## config.mk

```make
export PLATFORM = ihp-sg13g2
export DESIGN_NAME = pipe_hazard_ctrl
export DESIGN_NICKNAME = d
export VERILOG_FILES = /design/src/rtl/pipe_ctrl_pkg.sv /design/src/rtl/hazard_detect.sv /design/src/rtl/pipe_hazard_ctrl.sv
export SDC_FILE = /design/constraint.sdc
export NUM_CORES = 1
export LEC_CHECK = 0
export ABC_CLOCK_PERIOD_IN_PS = 1280
export BUFFER_PORTS_ARGS = -buffer_cell sg13g2_buf_2
export CELL_PAD_IN_SITES_DETAIL_PLACEMENT = 1
export CELL_PAD_IN_SITES_GLOBAL_PLACEMENT = 1
export CORE_MARGIN = 24
export CORE_UTILIZATION = 37
export DETAILED_ROUTE_END_ITERATION = 7
export PLACE_DENSITY = 0.89
export SKIP_LAST_GASP = 1
export SYNTH_ARGS = -nofsm -noshare
export SYNTH_HDL_FRONTEND = slang
export SYNTH_SLANG_ARGS = --single-unit
```

## constraint.sdc

```tcl
create_clock -name clk -period 1.28 [get_ports clk]
set_input_delay 0.256 -clock clk [delete_from_list [all_inputs] [get_ports clk]]
set_output_delay 0.256 -clock clk [all_outputs]
set_load 0.01 [all_outputs]
```

## src/rtl/pipe_ctrl_pkg.sv

```systemverilog
// rtl/pipe_ctrl_pkg.sv - shared encodings for the pipeline stall/flush sequencer
//
// Purpose: FSM state encodings and PC-source select values used by
// pipe_hazard_ctrl and any block that decodes its debug/select outputs.
package pipe_ctrl_pkg;

  localparam int REG_ADDR_W = 5;

  typedef enum logic [1:0] {
    ST_RUN       = 2'd0,
    ST_DMEM_WAIT = 2'd1,
    ST_IMEM_WAIT = 2'd2,
    ST_REDIRECT  = 2'd3
  } state_e;

  localparam logic [1:0] PC_SEL_NPC  = 2'd0;
  localparam logic [1:0] PC_SEL_BR   = 2'd1;
  localparam logic [1:0] PC_SEL_TRAP = 2'd2;
  localparam logic [1:0] PC_SEL_EPC  = 2'd3;

endpackage

```

## src/rtl/hazard_detect.sv

```systemverilog
// rtl/hazard_detect.sv - combinational load-use hazard compare
//
// Purpose: flags an ID instruction that reads the destination of a load
// currently in EXE. x0 never creates a dependency.
// Ports:
//   valid_id_i  ID holds a valid instruction
//   rs1_id_i    ID source register 1
//   rs2_id_i    ID source register 2
//   load_exe_i  EXE holds a valid load
//   rd_exe_i    EXE destination register
//   load_use_o  dependent instruction must wait one cycle
module hazard_detect
  import pipe_ctrl_pkg::*;
(
  input  logic                  valid_id_i,
  input  logic [REG_ADDR_W-1:0] rs1_id_i,
  input  logic [REG_ADDR_W-1:0] rs2_id_i,
  input  logic                  load_exe_i,
  input  logic [REG_ADDR_W-1:0] rd_exe_i,
  output logic                  load_use_o
);

  logic rd_nonzero;
  logic rd_match;

  assign rd_nonzero = (rd_exe_i != '0);
  assign rd_match   = (rd_exe_i == rs1_id_i) || (rd_exe_i == rs2_id_i);
  assign load_use_o = valid_id_i && load_exe_i && rd_nonzero && rd_match;

endmodule

```

## src/rtl/pipe_hazard_ctrl.sv

```systemverilog
// rtl/pipe_hazard_ctrl.sv - stall/flush sequencer for the 5-stage pipeline
//
// Purpose: drives stall/flush of IF_ID, ID_EXE, EXE_MEM, MEM_WB, the PC hold
// and the PC-source select. Priority: WB trap/return, dmem wait, imem wait,
// EXE branch redirect, load-use. Counts cycles with stall_pc=1 (saturating).
// Optional feature macro: DMEM_TIMEOUT_EN (dmem wait bounded by MEM_TIMEOUT,
// dmem_fault pulses on expiry; otherwise dmem_fault=0 and the wait is unbounded).
// Ports:
//   clk, rst                      clock, synchronous active-high reset
//   valid_id, rs1_id, rs2_id      ID instruction and its sources
//   load_exe, rd_exe              load in EXE and its destination
//   imem_ready                    fetch data valid this cycle
//   dmem_req_mem, dmem_ready      MEM access outstanding / completing
//   br_redirect_exe               EXE branch redirect
//   except_happen_wb, ret_wb      WB trap / xRET
//   stall_*, flush_*              stage register controls (stall wins over flush)
//   pc_sel                        0 npc, 1 branch, 2 trap vector, 3 epc
//   state                         FSM state (debug)
//   stall_cycles                  saturating count of stall_pc cycles
//   dmem_fault                    one-cycle dmem timeout pulse
module pipe_hazard_ctrl
  import pipe_ctrl_pkg::*;
#(
  parameter int MEM_TIMEOUT = 255,
  parameter int CNT_W       = 32
) (
  input  logic                  clk,
  input  logic                  rst,
  input  logic                  valid_id,
  input  logic [REG_ADDR_W-1:0] rs1_id,
  input  logic [REG_ADDR_W-1:0] rs2_id,
  input  logic                  load_exe,
  input  logic [REG_ADDR_W-1:0] rd_exe,
  input  logic                  imem_ready,
  input  logic                  dmem_req_mem,
  input  logic                  dmem_ready,
  input  logic                  br_redirect_exe,
  input  logic                  except_happen_wb,
  input  logic                  ret_wb,
  output logic                  stall_pc,
  output logic                  stall_if_id,
  output logic                  stall_id_exe,
  output logic                  stall_exe_mem,
  output logic                  stall_mem_wb,
  output logic                  flush_if_id,
  output logic                  flush_id_exe,
  output logic                  flush_exe_mem,
  output logic                  flush_mem_wb,
  output logic [1:0]            pc_sel,
  output logic [1:0]            state,
  output logic [CNT_W-1:0]      stall_cycles,
  output logic                  dmem_fault
);

  localparam int WAIT_W = $clog2(MEM_TIMEOUT + 1);

  state_e            state_q, state_d;
  logic [WAIT_W-1:0] wait_cnt_q, wait_cnt_d;
  logic [CNT_W-1:0]  stall_cnt_q, stall_cnt_d;
  logic              load_use;

`ifdef DMEM_TIMEOUT_EN
  localparam logic [WAIT_W-1:0] TIMEOUT_VAL = WAIT_W'(MEM_TIMEOUT);
  logic fault_d;
`endif

  hazard_detect u_hazard_detect (
    .valid_id_i (valid_id),
    .rs1_id_i   (rs1_id),
    .rs2_id_i   (rs2_id),
    .load_exe_i (load_exe),
    .rd_exe_i   (rd_exe),
    .load_use_o (load_use)
  );

  always_comb begin
    stall_pc      = 1'b0;
    stall_if_id   = 1'b0;
    stall_id_exe  = 1'b0;
    stall_exe_mem = 1'b0;
    stall_mem_wb  = 1'b0;
    flush_if_id   = 1'b0;
    flush_id_exe  = 1'b0;
    flush_exe_mem = 1'b0;
    flush_mem_wb  = 1'b0;
    pc_sel        = PC_SEL_NPC;
    state_d       = ST_RUN;
    // Any cycle that is not a continuing dmem wait clears the wait counter.
    wait_cnt_d    = '0;
`ifdef DMEM_TIMEOUT_EN
    fault_d       = 1'b0;
`endif

    if (rst) begin
      flush_if_id   = 1'b1;
      flush_id_exe  = 1'b1;
      flush_exe_mem = 1'b1;
      flush_mem_wb  = 1'b1;
    end else if (except_happen_wb || ret_wb) begin
      flush_if_id   = 1'b1;
      flush_id_exe  = 1'b1;
      flush_exe_mem = 1'b1;
      flush_mem_wb  = 1'b1;
      pc_sel        = except_happen_wb ? PC_SEL_TRAP : PC_SEL_EPC;
      state_d       = ST_REDIRECT;
    end else if (state_q == ST_REDIRECT) begin
      // The fetch issued in the trap cycle came from the old PC.
      flush_if_id = 1'b1;
    end else if (dmem_req_mem && !dmem_ready) begin
`ifdef DMEM_TIMEOUT_EN
      if ((state_q == ST_DMEM_WAIT) && (wait_cnt_q == TIMEOUT_VAL)) begin
        // Let the instruction reach WB so the trap logic reports the fault.
        fault_d = 1'b1;
      end else
`endif
      begin
        stall_pc      = 1'b1;
        stall_if_id   = 1'b1;
        stall_id_exe  = 1'b1;
        stall_exe_mem = 1'b1;
        flush_mem_wb  = 1'b1;
        state_d       = ST_DMEM_WAIT;
        wait_cnt_d    = (wait_cnt_q == '1) ? wait_cnt_q : wait_cnt_q + WAIT_W'(1);
      end
    end else if (!imem_ready) begin
      flush_if_id = 1'b1;
      state_d     = ST_IMEM_WAIT;
      if (br_redirect_exe) begin
        // Redirect immediately; the ID instruction is wrong-path as well.
        pc_sel       = PC_SEL_BR;
        flush_id_exe = 1'b1;
      end else begin
        stall_pc = 1'b1;
        // Later stages advance, so a load-use consumer must still be held.
        if (load_use) begin
          stall_if_id  = 1'b1;
          flush_id_exe = 1'b1;
        end
      end
    end else if (br_redirect_exe) begin
      // The branch flush also removes any load-use consumer in ID.
      pc_sel       = PC_SEL_BR;
      flush_if_id  = 1'b1;
      flush_id_exe = 1'b1;
    end else if (load_use) begin
      stall_pc     = 1'b1;
      stall_if_id  = 1'b1;
      flush_id_exe = 1'b1;
    end
  end

  always_comb begin
    stall_cnt_d = stall_cnt_q;
    if (stall_pc && (stall_cnt_q != '1)) begin
      stall_cnt_d = stall_cnt_q + CNT_W'(1);
    end
  end

  always_ff @(posedge clk) begin
    if (rst) begin
      state_q     <= ST_RUN;
      wait_cnt_q  <= '0;
      stall_cnt_q <= '0;
    end else begin
      state_q     <= state_d;
      wait_cnt_q  <= wait_cnt_d;
      stall_cnt_q <= stall_cnt_d;
    end
  end

  assign state        = state_q;
  assign stall_cycles = stall_cnt_q;

`ifdef DMEM_TIMEOUT_EN
  assign dmem_fault = fault_d;
`else
  assign dmem_fault = 1'b0;
`endif

endmodule

```

# == Word-level counts from Yosys, hierarchy flattened ==
# Index checks and enable logic that the tools add are counted.
# op_classes
n_addsub,1
n_eq_ne,4
mux,41
n_reduce_logical,9
# op_table
cell,n
$mux 1,35
$add 32x1->32 const B,1
$ne 32x32->1 const B,1
$mux 2,6
$eq 5x5->1,2
$logic_and 1x1->1,5
$reduce_bool 5->1,1
$eq 2x2->1 const B,1
$logic_or 1x1->1,2
$logic_not 1->1,1
# word_totals
ff_bits,34
inputBits,25
out_inout_bits,46
word_cells,57

# == Logic depth before layout (Yosys ltp) ==
# logic_depth
word_depth,11
ltp_mapped,10
depth_no_buf,7

# == By module ==
# Synthesis repeated with hierarchy kept, for this count alone.
# unflattened
hier_cells,275
hier_area_um2,4162.2
# modules_own_cells
mod,instances,cells_each,area_per_inst_um2,seq_area_each_um2
pipe_hazard_ctrl,1,257,3928.2,1665.6
hazard_detect,1,18,234.1,0.0

# == Least setup slack after synthesis ==
# Ideal clock, no wire load.
# synth_path
path_type,register -> register
startpoint,"register stall_cnt_q[2], in the netlist stall_cycles[2]"
endpoint,"register stall_cnt_q[28], in the netlist stall_cycles[28]"
t_arrival_ns,1.338
required_time_ns,1.158
slack_ns,-0.180
stages_incl_launch_ff,8
path_buffers,1
synth_period_minus_slack_ns,1.460
cell_sequence,dfrbpq_1 nand4_1 nor4_2 nand3b_1 o21ai_1 buf_2 and4_1 mux2_1
# synth_via
elab_chain_len,2
# synth_rtl
item,line_no,text
start: declaration,pipe_hazard_ctrl.sv:59,"logic [CNT_W-1:0] stall_cnt_q, stall_cnt_d;"
start signal: assignment,pipe_hazard_ctrl.sv:167,stall_cnt_q <= stall_cnt_d;
"parallel branches: the longest is 2 deep, another holds $add 32x1->32",-,
# Several ways; the timed one is not identified.
# A chain may end at the register's enable or synchronous reset.

# == Final worst setup path ==
# layout_path
startpoint,"register stall_cnt_q[2], in the netlist stall_cycles[2]"
endpoint,"register stall_cnt_q[29], in the netlist stall_cycles[29]"
# Same word-level chain as after synthesis.

==> reports/metrics.csv <==
metric;value;unit
Setup crit start kind;flip-flop;
sequential fraction of the synthesis area;41.75;%
CTS root buf;buf_4;
Worst-Skew Late Latency;230;ps
total gr overflow;0;
worst rel slew slack;91.23;%
Crit Path Category;reg2reg;
Sum Neg Setup Slack;-4226;ps
failing checks;negative setup slack;
CTS tree;done;
most common cell after layout, fill and taps aside;buf_1;
placed insts;442;
post-synth cell types;29;
port bufs;68;
P_leak;240.6;nW
dpl ws;-199.8;ps
final worst-path cycle share;116.8;%
Detailed Route WL;12.07;mm
Worst Hold Launch;imem_ready;
Critical Path AT;1610;ps
full die area;23060;sq um
number of remaining DRC errors;0;
Chip Height;151.8;microns
Worst Setup End Kind;flip-flop;
Worst EP required;1390;ps
Max Fanout on Critical Path;7;
Post-DRT Antenna Nets;0;
all-layer global routing usage;6.719;%
Avg Inst Size Synth;14.46;sq um
Final Max Tran Viols;0;
clk_skew;10.60;ps
number of synthesized register bits;34;
site row count;26;
RSZ-0062 raised after global routing;yes;
Max Fclk;669.1;MHz
CTS Buffer Depth;2;
global-route wire length before repair;17.56;mm
CTS Buf Count;9;
ratio of cells with drive above 1 in the final layout;24.52;%
synthesis-to-finish area growth;48.39;%
clock-pin slew on the worst setup and hold paths;40;ps
maximum vdd drop;3.476;mV
synthesis warning total;1;
H-tree depth;3;
Final nets;493;
reg-to-reg slack, setup;-210;ps
Final Util;58.10;%
Hold Crit Class;in2reg;
tap cells;0;
Cell Pwr Density;372.5;nW/um^2
Post-synth top flop;dfrbpq_1;
initial core utilization;39.16;%
Total Power;2.205;mW
final number of setup-violating endpoints;35;
chip width;151.8;microns
cell count of the worst reg-to-reg path;9;
worst hold path depth;3;
largest net degree at the start of global routing;9;
core area;10190;sq um
wire per inst;25.53;microns
max-fanout violation count;0;
vias;2535;
most frequent cells in the layout;80 x buf_1, 72 x buf_2, 34 x tiehi;
vias in the first global route;2552;
PnR worst setup slack;-214.5;ps
outcome;complete, but fails checks;
FF-to-FF Start;stall_cycles[2];
Sink Count;34;
IO Count;71;
max cap viols;0;
Hold EP;state[1];
Min Hold Slack;260.3;ps
Filler Cells Inserted;763;
actual slew at the worst max-slew pin;219.8;ps
placer congestion estimate;0.4991;
DRT Pass-1 Iters;4;
cell area after layout;5920;sq um
Syn Inst Count;276;
antenna cells;0;
end of the worst register-to-register path;stall_cycles[29];
Post-DP Area;5394;sq um
1st-iter DRT viols;156;
hold_buf cts;0;
antenna violations before repair;0;
Final Hold Violating Endpoints;0;
post-route insts no fill;473;
hpwl dp;9.164;mm
Synth Cell Area;3990;sq um
Final min period;1494;ps
Avg Vias per Cell;5.359;
==> layout make-up <==
| cell class | count | area, sq um | share of cell area, % |
|---|---|---|---|
| clock inverters | 6 | 32.66 | 0.5516 |
| flip-flops and latches | 34 | 1680 | 28.38 |
| repair buffers | 162 | 1542 | 26.05 |
| tie cells | 36 | 261.3 | 4.413 |
| multi-input cells | 199 | 2123 | 35.86 |
| clock buffers | 10 | 137.9 | 2.329 |
| inverters | 26 | 143.3 | 2.421 |
==> worst max-delay path: stages, from the launching register on <==
cell,delay (ps)
dfrbpq_2,190
nand4_1,130
buf_2,110
nor4_2,210
nand3b_1,130
o21ai_1,100
buf_2,140
buf_1,90
nand3_1,110
mux2_1,160
==> how the worst max path moves through the flow <==
stage | slack [ps] | endpoint | start | cells after the start
2_1_floorplan | -110 | stall_cycles[28] | stall_cycles[10] | 7
3_3_place_gp | -150 | stall_cycles[28] | stall_cycles[6] | 7
3_5_place_dp | -200 | stall_cycles[13] | rd_exe[0] | 9
4_1_cts | -170 | stall_cycles[26] | stall_cycles[2] | 9
5_1_grt | -350 | stall_cycles[24] | stall_cycles[2] | 9
6_report | -210 | stall_cycles[29] | stall_cycles[2] | 9
==> what timing repair did <==
item	CTS	global route
setup buffers	6	13
resized for setup	12	17
endpoints found under the hold margin	0	0
pin swaps	17	15
setup endpoints to repair	35	39
==> flip-flops by register name (all words and copies together) (netlist names) <==
register	cells
state	2
stall_cycles	32
==> power by group <==
part	total, mW	internal [mW]	switching (mW)
clock	0.569	0.281	0.289
combinational	0.192	0.0940	0.0976
sequential	1.44	1.44	0.00276
total	2.21	1.82	0.389
==> logic make-up (layout without fill, tap and decap cells) <==
family / Yosys count / count (layout) / share of synthesized area (%)
XOR/XNOR: 10 / 10 / 3.638
flip-flops: 34 / 34 / 41.75
multiplexers: 11 / 11 / 5.002
AO/OA/AOI/OAI: 53 / 53 / 13.91
AND/OR/NAND/NOR: 125 / 125 / 28.79
buffers and inverters: 41 / 204 / 6.548
other: 2 / 36 / 0.3638
==> synth_stat cells, types with 2 or more instances <==
library cell / n / share of area, %
nand3_1: 26 / 5.9
nor4_1: 4 / 1.1
nor2_1: 25 / 4.5
mux2_1: 11 / 5.0
or3_1: 2 / 0.64
dfrbpq_1: 34 / 42
o21ai_1: 12 / 2.7
nand2b_1: 6 / 1.4
and2_1: 5 / 1.1
nor2b_1: 9 / 2.0
a21o_1: 20 / 6.4
nor3_1: 13 / 3.0
a21oi_1: 20 / 4.5
and4_1: 3 / 1.1
inv_1: 26 / 3.5
nand4_1: 12 / 3.3
xor2_1: 10 / 3.6
buf_2: 6 / 1.4
nand2_1: 14 / 2.5
buf_1: 9 / 1.6
==> metal layers <==
layer	track usage [%]	up-vias	wire length (microns)
Metal5	0	-	0
Metal4	0	0	491
Metal3	9.232	52	4340
Metal2	18.77	1148	7241
Metal1	-	1335	-
Note: power is estimated with default switching activity, not from simulation.
